==> src/rtl/inst_fetch_unit.sv <==
// Instruction fetch front end: fetch PC, single-outstanding imem request,
// small instruction FIFO and redirect/flush handling toward decode.
module inst_fetch_unit #(
  parameter logic [31:0] RESET_PC   = 32'h0000_0000,
  parameter int          FIFO_DEPTH = 2
) (
  input  logic        clk,
  input  logic        rst,
  output logic        imem_req,
  output logic [31:0] imem_addr,
  input  logic        imem_ack,
  input  logic [31:0] imem_rdata,
  output logic        inst_valid,
  input  logic        inst_ready,
  output logic [31:0] inst,
  output logic [31:0] inst_pc,
  output logic [5:0]  op,
  input  logic        redirect,
  input  logic [31:0] redirect_pc
);

  localparam int AW = $clog2(FIFO_DEPTH);
  localparam int CW = AW + 1;

  typedef enum logic {S_FETCH, S_DROP} state_e;

  state_e         state_q, state_d;
  logic           req_q, req_d;
  logic [31:0]    addr_q, addr_d;
  logic [31:0]    pc_q, pc_d;
  logic [AW-1:0]  rd_q, rd_d;
  logic [AW-1:0]  wr_q, wr_d;
  logic [CW-1:0]  cnt_q, cnt_d;
  logic [31:0]    inst_q, inst_d;
  logic [31:0]    ipc_q, ipc_d;
  logic [31:0]    word_q [FIFO_DEPTH];
  logic [31:0]    wpc_q  [FIFO_DEPTH];
  logic           nonempty, push, pop;
  logic [31:0]    redir_pc;

  assign nonempty = (cnt_q != '0);
  assign pop      = nonempty & inst_ready;
  assign push     = req_q & imem_ack & (state_q == S_FETCH) & ~redirect & ~rst;
  assign redir_pc = redirect_pc & 32'hFFFF_FFFC;

  always_ff @(posedge clk) begin
    if (rst) state_q <= S_FETCH;
    else     state_q <= state_d;
  end

  // A redirect with the request still in flight must swallow its late ack.
  always_comb begin
    state_d = state_q;
    unique case (state_q)
      S_FETCH: if (redirect && req_q && !imem_ack) state_d = S_DROP;
      S_DROP:  if (imem_ack) state_d = S_FETCH;
    endcase
  end

  always_comb begin
    pc_d = pc_q;
    if (redirect)  pc_d = redir_pc;
    else if (push) pc_d = addr_q + 32'd4;

    if (redirect) begin
      cnt_d = '0;
      rd_d  = wr_q;
      wr_d  = wr_q;
    end else begin
      cnt_d = cnt_q + CW'(push) - CW'(pop);
      rd_d  = rd_q + AW'(pop);
      wr_d  = wr_q + AW'(push);
    end

    if (req_q && !imem_ack) begin
      req_d  = 1'b1;
      addr_d = addr_q;
    end else begin
      req_d  = (cnt_d < CW'(FIFO_DEPTH));
      addr_d = pc_d;
    end

    // Head registers follow the next FIFO head; they hold when it empties.
    inst_d = inst_q;
    ipc_d  = ipc_q;
    if (cnt_d != '0) begin
      if (push && wr_q == rd_d) begin
        inst_d = imem_rdata;
        ipc_d  = addr_q;
      end else begin
        inst_d = word_q[rd_d];
        ipc_d  = wpc_q[rd_d];
      end
    end
  end

  always_ff @(posedge clk) begin
    if (rst) begin
      req_q  <= 1'b0;
      addr_q <= RESET_PC;
      pc_q   <= RESET_PC;
      rd_q   <= '0;
      wr_q   <= '0;
      cnt_q  <= '0;
      inst_q <= '0;
      ipc_q  <= '0;
    end else begin
      req_q  <= req_d;
      addr_q <= addr_d;
      pc_q   <= pc_d;
      rd_q   <= rd_d;
      wr_q   <= wr_d;
      cnt_q  <= cnt_d;
      inst_q <= inst_d;
      ipc_q  <= ipc_d;
    end
  end

  always_ff @(posedge clk) begin
    if (push) begin
      word_q[wr_q] <= imem_rdata;
      wpc_q[wr_q]  <= addr_q;
    end
  end

  always_comb begin
    imem_req   = req_q;
    imem_addr  = addr_q;
    inst_valid = nonempty;
    inst       = inst_q;
    inst_pc    = ipc_q;
    op         = inst_q[31:26];
  end

  ovf_a: assert property (@(posedge clk) disable iff (rst)
    !(push && !pop && cnt_q == CW'(FIFO_DEPTH)));

endmodule

==> config.mk <==
export PLATFORM = asap7
export DESIGN_NAME = inst_fetch_unit
export DESIGN_NICKNAME = d
export VERILOG_FILES = /design/src/rtl/inst_fetch_unit.sv
export SDC_FILE = /design/constraint.sdc
export NUM_CORES = 1
export LEC_CHECK = 0
export BUFFER_PORTS_ARGS = -buffer_cell BUFx2_ASAP7_75t_R
export CORE_AREA = 1 1 18.8 19
export CORNER = BC
export CTS_BUF_LIST = BUFx2_ASAP7_75t_R
export DETAILED_ROUTE_END_ITERATION = 6
export DIE_AREA = 0 0 19.8 20
export PLACE_DENSITY = 0.86
export RECOVER_POWER = 50
export SYNTH_ARGS = -nofsm -noshare
export SYNTH_HDL_FRONTEND = slang
export SYNTH_SLANG_ARGS = --single-unit
export TNS_END_PERCENT = 1
==> constraint.sdc <==
# times in ps, capacitances in fF
create_clock -name clk -period 240 [get_ports clk]
set_input_delay 24 -clock clk [delete_from_list [all_inputs] [get_ports clk]]
set_output_delay 24 -clock clk [all_outputs]
set_load 0.5 [all_outputs]
==> impl_metrics.yaml, run 1 <==
setup_path:
  cp_data_required_time_ps: 303
  worstPathMaxFanout: 55
  start_kind: "flop"
  cp-end-kind: "flop"
  cp.arrival_ps: 300
  crit_type: "reg2reg"
pwr:
  vdd.ir_drop.worst_uv: 4490
  total_power_mw: 3.83
  leakagePower_nw: 137
  power_density_nw_per_um2: 18100
placement:
  place.gp.congestion: 0.562
  hpwl_mm: 2.51
  io_buffers: 170
  placed_area_sq_um: 194
synth:
  syn-num-nets: 1513
  synthArstFlopShare: 0
  yosysTopAreaCellShare: 0.423
  synth_comb_area_leader: "compound AO/OA/AOI/OAI gates"
  syn-instance-count: 1444
  synth-compound-area-share: 0.295
  synth-xor-area-share: 0.0142
  synthAdderAreaFrac: 0
  synthTopCellsByArea: "DFFHQNx1 (42%), OA21x2 (12%), AO21x1 (7.8%), NAND2x1 (7.3%), OA211x2 (5.4%)"
  ys_types: 35
  yosysSeqAreaShare: 0.423
  yosysTopAreaCell: "DFFHQNx1"
  synth_area_sq_um: 181
  syn_area_per_cell_sq_um: 0.125
  synth_seq_cells: 262
  yosys.area_share.simple: 0.173
  ys.flop_type: "DFFHQNx1"
  ys.warnings.count: 1
clock_network:
  ctsRootBufferMaster: "BUFx2"
  clk_latency_ps: 70
  htreeDepth: 2
  cts.sinks: 262
  cts_made_buffers: 44
  cts_tree: "done"
  clock_path_buffers: 3
  path_clk_slew_ps: 17
  cts-resized-gates: 0
timing:
  finalSetupViolCount: 0
  worst_slew_pin_slew_ps: 140
  slew_headroom: 0.561
  drv_slew: 0
  fin_crit_sh: 0.987
  fin_tns_setup_ps: 0
  period_needed_ps: 237
  fmax_mhz: 4220
  hold_viol: 0
  rsz0062_at_grt: "false"
  fin_hold_ws_ps: 3.54
  fin_skew_ps: 7.35
global_route:
  grt_pass1_vias: 12900
  grt_pass1_wl_mm: 6.24
  track_usage: 0.118
  grt-ovfl-total: 0
  grt_max_degree: 97
cells_and_area:
  final_cell_mix: "BUFx2 (438), DFFHQNx1 (262), OA21x2 (216), INVx1 (182), AO21x1 (161)"
  syn_to_final_growth_pct: 17.5
  nets: 1859
  final_layout_size_suffix_gt1_frac: 0.477
  num_antenna_cells: 0
  fin_area_sq_um: 212
  final_common_cell: "BUFx2"
drt:
  wl_m2_mm: 1.38
  m4_wirelength_um: 505
  wl_m3_mm: 1.96
  antenna_left: 0
  drc: 0
  avgRoutedWirePerCell_um: 2.05
  first_iter_violations: 394
  vias: 14100
  wl_mm: 3.97
  first_pass_iters: 4
  vias_per_cell: 7.28
status:
  outcome: "completed"
die:
  dieArea_sq_um: 396
  initial_core_util: 0.571
  die_width_um: 19.8
  io_pins: 173
  core-area_sq_um: 317
  die_h_um: 20
  rows: 66
worst_hold_path:
  hold_path.class: "in2reg"
run:
  cap_violations: 0
synth_stat cells, types with 4 or more instances:
master,n
AND2x2,48
AND3x1,8
AND4x1,5
AO21x1,161
AO221x1,5
AO22x1,4
AOI21x1,18
BUFx2,105
BUFx3,10
DFFHQNx1,262
INVx1,183
NAND2x1,150
NOR2x1,67
OA211x2,84
OA21x2,216
OAI21x1,14
OR2x2,4
OR3x1,39
OR4x1,14
OR5x1,5
XNOR2x2,16
area by class of cell:
cell class                      count  area (sq um)
Clock buffer                       57          4.16
Fill cell                        1524           104
Inverter                          184          8.08
Tap cell                          132          3.85
Clock inverter                      7         0.408
Multi-Input combinational cell    879          87.3
Sequential cell                   262          76.4
Timing Repair Buffer              419          32.1
through the flow:
step                      utilization  cells  worst slack, ps
after floorplan                     -   1444             9.14
after global placement          0.614   1688             9.47
after detailed placement        0.614   1688             8.09
after CTS                       0.667   1918             7.96
after global routing            0.670   1940             2.02
final                           0.670   1940             3.17
where the power goes:
group | internal [mW] | total (mW) | switching (mW)
Sequential | 1.96 | 2.06 | 0.105
Combinational | 0.504 | 0.876 | 0.372
Clock | 0.319 | 0.895 | 0.576
per-layer routing:
metal / track usage / share of wire / vias up
M1: - / - / 5473
M4: 0.0290 / 0.13 / 143
M2: 0.273 / 0.35 / 7523
M5: 0.0260 / 0.031 / 0
M6: 0 / 0 / 0
M3: 0.243 / 0.49 / 987
M7: 0 / 0 / -
state kept, by name, indices dropped and copies added (netlist names), 2 cells and up:
register   count
cnt_q          2
wpc_q         64
word_q        64
inst_pc       32
imem_addr     32
pc_q          32
inst          32
worst max-delay path, cell delays in order, from the launching register on:
cell and delay, ps:
DFFHQNx1 49, NAND2x1 31, AO21x1 23, AO31x2 22, BUFx6f 25, OA211x2 34, OA21x2 17
final timing paths:
kind	slack (ps)	start	end	cells past startpoint
worst max-delay path	3	cnt_q[1]$_SDFF_PP0_	inst_pc[7]$_SDFFE_PP0P_	6
worst min-delay path	4	rst	cnt_q[0]$_SDFF_PP0_	4
worst max register to register	3	cnt_q[1]$_SDFF_PP0_	inst_pc[7]$_SDFFE_PP0P_	6
worst min register to register	43	inst_pc[2]$_SDFFE_PP0P_	inst_pc[2]$_SDFFE_PP0P_	1
timing repair:
action	4_1_cts	5_1_grt
setup buffers	0	0
hold buffers	166	22
hold endpoints to repair	161	30
cell families after synthesis:
group                  Yosys count
AO/OA/AOI/OAI                  516
AND/OR/NAND/NOR                347
buffers and inverters          303
flip-flops                     262
XOR/XNOR                        16
Power figures use the tool's default switching activity.
==> inputs of run 2 (changes only) <==
- CORE_AREA: 1 1 18.8 19 -> 1 1 23.9 24.1
- DIE_AREA: 0 0 19.8 20 -> 0 0 24.9 25.1
- GPL_TIMING_DRIVEN: unset -> 0
- PLACE_DENSITY: 0.86 -> 0.6
==> run 2 against run 1 <==
Effect of this change:
- global-route usage shrank 2.4 points
- critical path type unchanged
- non-clock buffer count grew 123
- largest cell class unchanged
- combinational power grew 3.3%
==> impl_metrics.yaml, run 2 (synthesized netlist as in run 1, its figures left out) <==
status:
  outcome: "completed"
setup_path:
  critPathLaunch: "imem_addr[12]$_SDFFE_PP0N_"
  worstReg2RegEnd: "imem_addr[22]$_SDFFE_PP0N_"
  rrSetupSlack_ps: 2
  timing.rr.start: "imem_addr[12]$_SDFFE_PP0N_"
  worstRegToRegCells: 7
  crit_type: "reg2reg"
  worstPathMaxFanout: 6
  cp-end-kind: "flop"
  cp.arrival_ps: 299
  start_kind: "flop"
  cp_data_required_time_ps: 301
timing:
  fmax_mhz: 4210
  fin_skew_ps: 6.00
  finalSetupViolCount: 0
  fin_tns_setup_ps: 0
  fin_crit_sh: 0.991
  fin_hold_ws_ps: 8.72
  drv_slew: 0
  slew_headroom: 0.827
  rsz0062_at_grt: "true"
  worst_slew_pin_slew_ps: 55.2
  period_needed_ps: 238
  hold_viol: 0
die:
  rows: 85
  initial_core_util: 0.345
  core-area_sq_um: 524
  io_pins: 173
  die_width_um: 24.9
  die_h_um: 25.1
  dieArea_sq_um: 625
cells_and_area:
  nets: 1985
  syn_to_final_growth_pct: 23.7
  regArea_sq_um: 76.6
  num_antenna_cells: 0
  multi_input_area_sq_um: 87.5
  reg.largest.list: "word_q (64), wpc_q (64)"
  final_layout_size_suffix_gt1_frac: 0.519
  nFillCells: 2695
  final_common_cell: "BUFx2"
  final_cell_mix: "BUFx2 (568), DFFHQNx1 (250), OA21x2 (216), INVx1 (183), AO21x1 (161)"
pwr:
  power_density_nw_per_um2: 17800
  vdd.ir_drop.worst_uv: 4000
  power.share.combinational: 0.227
  internal_power_mw: 2.89
  switchingPower_mw: 1.10
  swShare: 0.275
  pwr-share-seq: 0.519
  leakagePower_nw: 146
  clockPowerShare: 0.255
placement:
  io_buffers: 168
  hpwl_mm: 3.47
  place.gp.congestion: 0.569
clock_network:
  path_clk_slew_ps: 18
  clk_latency_ps: 73
  clock_path_buffers: 3
  cts_tree: "done"
  cts_made_buffers: 47
  cts.sinks: 262
  ctsRootBufferMaster: "BUFx2"
  htreeDepth: 2
global_route:
  grt_pass1_wl_mm: 7.40
  grt_pass1_vias: 13400
  grt-ovfl-total: 0
  track_usage: 0.0932
  grt_max_degree: 12
run:
  cap_violations: 0
drt:
  antenna_left: 0
  avgRoutedWirePerCell_um: 2.35
  first_iter_violations: 238
  first_pass_iters: 4
  drc: 0
  wl_mm: 4.96
  vias: 14700
  vias_per_cell: 6.96
worst_hold_path:
  min_path_cells: 5
  min-delay-start: "redirect_pc[9]"
  min_to: "pc_q[9]$_SDFF_PP0_"
  hold_path.class: "in2reg"
-- run 2: cell count changes in the layout (fill, tap and decap cells not counted), sizes merged --
cell,change
BUF,+141
INV,-4
-- run 2: power by group through the flow --
stage / registers, mW / logic [mW] / clock network, mW
final: 2.07 / 0.905 / 1.01
after global routing: 2.07 / 0.947 / 1.08
after CTS: 2.07 / 0.889 / 1.03
after detailed placement: 2.13 / 0.773 / 0
after global placement: 2.13 / 0.770 / 0
after floorplan: 2.12 / 0.641 / 0
-- run 2: worst max-delay path by stage --
stage / end / slack [ps] / depth (start not counted)
after detailed placement: inst_pc[10]$_SDFFE_PP0P_ / -18 / 7
final: imem_addr[22]$_SDFFE_PP0N_ / 2 / 7
after floorplan: inst_pc[20]$_SDFFE_PP0P_ / 9 / 9
after global placement: inst_pc[7]$_SDFFE_PP0P_ / -18 / 7
after global routing: imem_addr[22]$_SDFFE_PP0N_ / -0.4 / 8
after CTS: imem_addr[22]$_SDFFE_PP0N_ / -0.4 / 8
-- run 2: worst max-delay path: stages, from the launching register on --
cell,delay (ps)
DFFHQNx1,54
OR5x1,39
OR3x1,29
BUFx6f,17
OR4x1,26
AO221x1,21
OA211x2,29
AOI21x1,9
-- run 2: area by class of cell --
type,count,area share
Multi-Input combinational cell,879,0.391
Inverter,184,0.0361
Tap cell,170,0.0222
Buffer,119,0.0433
Clock buffer,75,0.0245
Clock inverter,3,0.000783
Timing Repair Buffer,423,0.139
Sequential cell,262,0.343
-- run 2: routing by layer --
layer	vias to the layer above	GRT usage	wire, um	share of wire
M1	5735	-	-	-
M4	143	0.0249	477	0.096
M3	807	0.188	2380	0.48
M7	-	0	0	0
M6	0	0	0	0
M5	0	0.0201	126	0.025
M2	8025	0.220	1980	0.40
-- run 2: what timing repair did --
action,4_1_cts,5_1_grt
hold buffers,222,9
endpoints found under the setup margin,77,66
setup buffers,8,15
endpoints found under the hold margin,163,14
pin swaps,2,2
cloned,0,1
gates resized for setup,23,23
-- run 2: through the flow --
| stage | setup WS (ps) | instances | power, mW | utilization | area (sq um) |
|---|---|---|---|---|---|
| after floorplan | 9.14 | 1444 | 2.76 | - | 181 |
| after global placement | -17.9 | 1782 | 2.90 | 0.377 | 198 |
| after detailed placement | -18.2 | 1782 | 2.91 | 0.377 | 198 |
| after CTS | -0.418 | 2090 | 3.98 | 0.421 | 221 |
| after global routing | -0.371 | 2115 | 4.11 | 0.426 | 224 |
| final | 2.23 | 2115 | 3.99 | 0.426 | 224 |
==> inputs of run 3 (changes only) <==
- CTS_CLUSTER_DIAMETER: unset -> 25
- clock period: 240 -> 260 ps (I/O delays scaled with it)
==> run 3 against run 2 <==
Effect of this change:
- die area is the same
- design area decreased by 1.5%
- clock skew decreased by 0.21 ps
- clock-buffer cell count did not move
- worst hold slack worse by 2.9 ps
- sequential cell count stayed put
- critical path depth stayed put
- first-iteration DRC count is 11% higher
- power decreased by 8.1%
- largest cell class unchanged
- largest power group unchanged
==> impl_metrics.yaml, run 3 (synthesized netlist as in run 1, its figures left out) <==
placement:
  io_buffers: 168
  placed_cells_incl_taps: 1782
  place_ws_ps: 1.79
  hpwl_mm: 3.47
  place.gp.congestion: 0.569
  placed_area_sq_um: 198
timing:
  rsz0062_at_grt: "false"
  fin_tns_setup_ps: 0
  worst_slack_ps: 9.42
  finalSetupViolCount: 0
  worst_slew_pin_slew_ps: 56.0
  drv_slew: 0
  period_needed_ps: 251
  fmax_mhz: 3990
  hold_viol: 0
  slew_headroom: 0.825
  fin_crit_sh: 0.964
  fin_hold_ws_ps: 5.80
  fin_skew_ps: 5.79
pwr:
  power.share.combinational: 0.222
  pwr-share-seq: 0.522
  leakagePower_nw: 141
  internal_power_mw: 2.65
  total_power_mw: 3.66
  switchingPower_mw: 1.01
  power_density_nw_per_um2: 16600
  clockPowerShare: 0.256
  swShare: 0.275
  vdd.ir_drop.worst_uv: 3680
drt:
  wl_m3_mm: 2.34
  vias_per_cell: 6.97
  wl_mm: 4.91
  m4_wirelength_um: 452
  vias: 14500
  first_iter_violations: 263
  drc: 0
  wl_m2_mm: 1.99
  avgRoutedWirePerCell_um: 2.35
  first_pass_iters: 4
  antenna_left: 0
clock_network:
  cts_made_buffers: 47
  cts.sinks: 262
  path_clk_slew_ps: 19
  ctsRootBufferMaster: "BUFx2"
  cts_tree: "done"
  htreeDepth: 2
  clk_latency_ps: 73
  clock_path_buffers: 3
setup_path:
  worstRegToRegCells: 7
  cp-end-kind: "flop"
  cp_slowest_cell: "DFFHQNx1"
  path_cells: "OR5x1 > OR3x1 > BUFx6f > OR4x1 > AO221x1 > OA211x2 > AOI21x1"
  cp_data_required_time_ps: 321
  worstReg2RegEnd: "imem_addr[22]$_SDFFE_PP0N_"
  slowest_delay_ps: 59
  rrSetupSlack_ps: 9
  crit_type: "reg2reg"
  start_kind: "flop"
  timing.rr.start: "imem_addr[2]$_SDFFE_PP0N_"
  worstPathMaxFanout: 10
  cp.arrival_ps: 311
cells_and_area:
  final_common_cell: "BUFx2"
  nets: 1955
  syn_to_final_growth_pct: 21.8
  nFillCells: 2697
  reg.largest.list: "word_q (64), wpc_q (64)"
  stdcell_count: 2085
  final_layout_size_suffix_gt1_frac: 0.505
  fin_area_sq_um: 220
  num_antenna_cells: 0
  utilization: 0.420
  final_cell_mix: "BUFx2 (573), DFFHQNx1 (261), OA21x2 (216), INVx1 (183), AO21x1 (161)"
worst_hold_path:
  hold_path.class: "in2reg"
  min_path_cells: 6
  min_to: "state_q$_SDFF_PP0_"
  min-delay-start: "imem_ack"
die:
  die_width_um: 24.9
  core-area_sq_um: 524
  rows: 85
  dieArea_sq_um: 625
  initial_core_util: 0.345
  die_h_um: 25.1
  io_pins: 173
status:
  outcome: "completed"
global_route:
  grt_max_degree: 12
  grt-ovfl-total: 0
  track_usage: 0.0927
  grt_pass1_vias: 13300
  grt_pass1_wl_mm: 7.36
run:
  cap_violations: 0
[run 3: cell count changes in the layout (fill, tap and decap cells not counted), moves of 5 or more]
cell	change
BUFx3	-21
BUFx2	+5
DFFHQNx1	+11
DFFHQNx2	-11
BUFx4f	-13
[run 3: worst max path at each step]
stage | from | endpoint | slack, ps | cells past startpoint
detailed placement | imem_req$_SDFF_PP0_ | inst_pc[10]$_SDFFE_PP0P_ | 2 | 7
global route | imem_addr[2]$_SDFFE_PP0N_ | imem_addr[31]$_SDFFE_PP0N_ | 5 | 7
CTS | imem_req$_SDFF_PP0_ | inst[27]$_SDFFE_PP0P_ | 3 | 7
floorplan | imem_req$_SDFF_PP0_ | inst_pc[20]$_SDFFE_PP0P_ | 29 | 9
finish | imem_addr[2]$_SDFFE_PP0N_ | imem_addr[22]$_SDFFE_PP0N_ | 9 | 7
global placement | imem_req$_SDFF_PP0_ | inst_pc[7]$_SDFFE_PP0P_ | 2 | 7
[run 3: power by group through the flow]
stage | sequential (mW) | clock (mW) | combinational (mW)
after floorplan | 1.96 | 0 | 0.591
after global placement | 1.97 | 0 | 0.710
after detailed placement | 1.97 | 0 | 0.714
after CTS | 1.91 | 0.947 | 0.810
after global routing | 1.92 | 1.00 | 0.854
final | 1.91 | 0.937 | 0.815
[run 3: final cells by class]
cell class | instances | area [sq um] | share of cell area
flip-flops and latches | 262 | 76.4 | 0.347
clock inverters | 3 | 0.175 | 0.000795
plain buffers | 119 | 9.07 | 0.0412
well taps | 170 | 4.96 | 0.0225
clock buffers | 75 | 5.47 | 0.0248
repair buffers | 393 | 28.7 | 0.130
multi-input cells | 879 | 87.3 | 0.397
inverters | 184 | 8.06 | 0.0366
[run 3: metal layers]
| metal | track usage | vias up | part of all wire |
|---|---|---|---|
| M1 | - | 5675 | - |
| M2 | 0.220 | 7909 | 0.40 |
| M3 | 0.186 | 809 | 0.48 |
| M4 | 0.0253 | 145 | 0.092 |
| M5 | 0.0201 | 0 | 0.026 |
| M6 | 0 | 0 | 0 |
| M7 | 0 | - | 0 |
[run 3: critical path: cells and delay by family (launching register included)]
kind | cells | cell delay (ps)
AO/OA/AOI/OAI | 3 | 59
buffers and inverters | 1 | 18
flip-flops | 1 | 59
AND/OR/NAND/NOR | 3 | 99
[run 3: what timing repair did]
action	CTS	global route
resized for setup	0	3
endpoints found under the setup margin	0	59
setup buffers	0	1
hold endpoints to repair	163	18
hold buffers	213	11
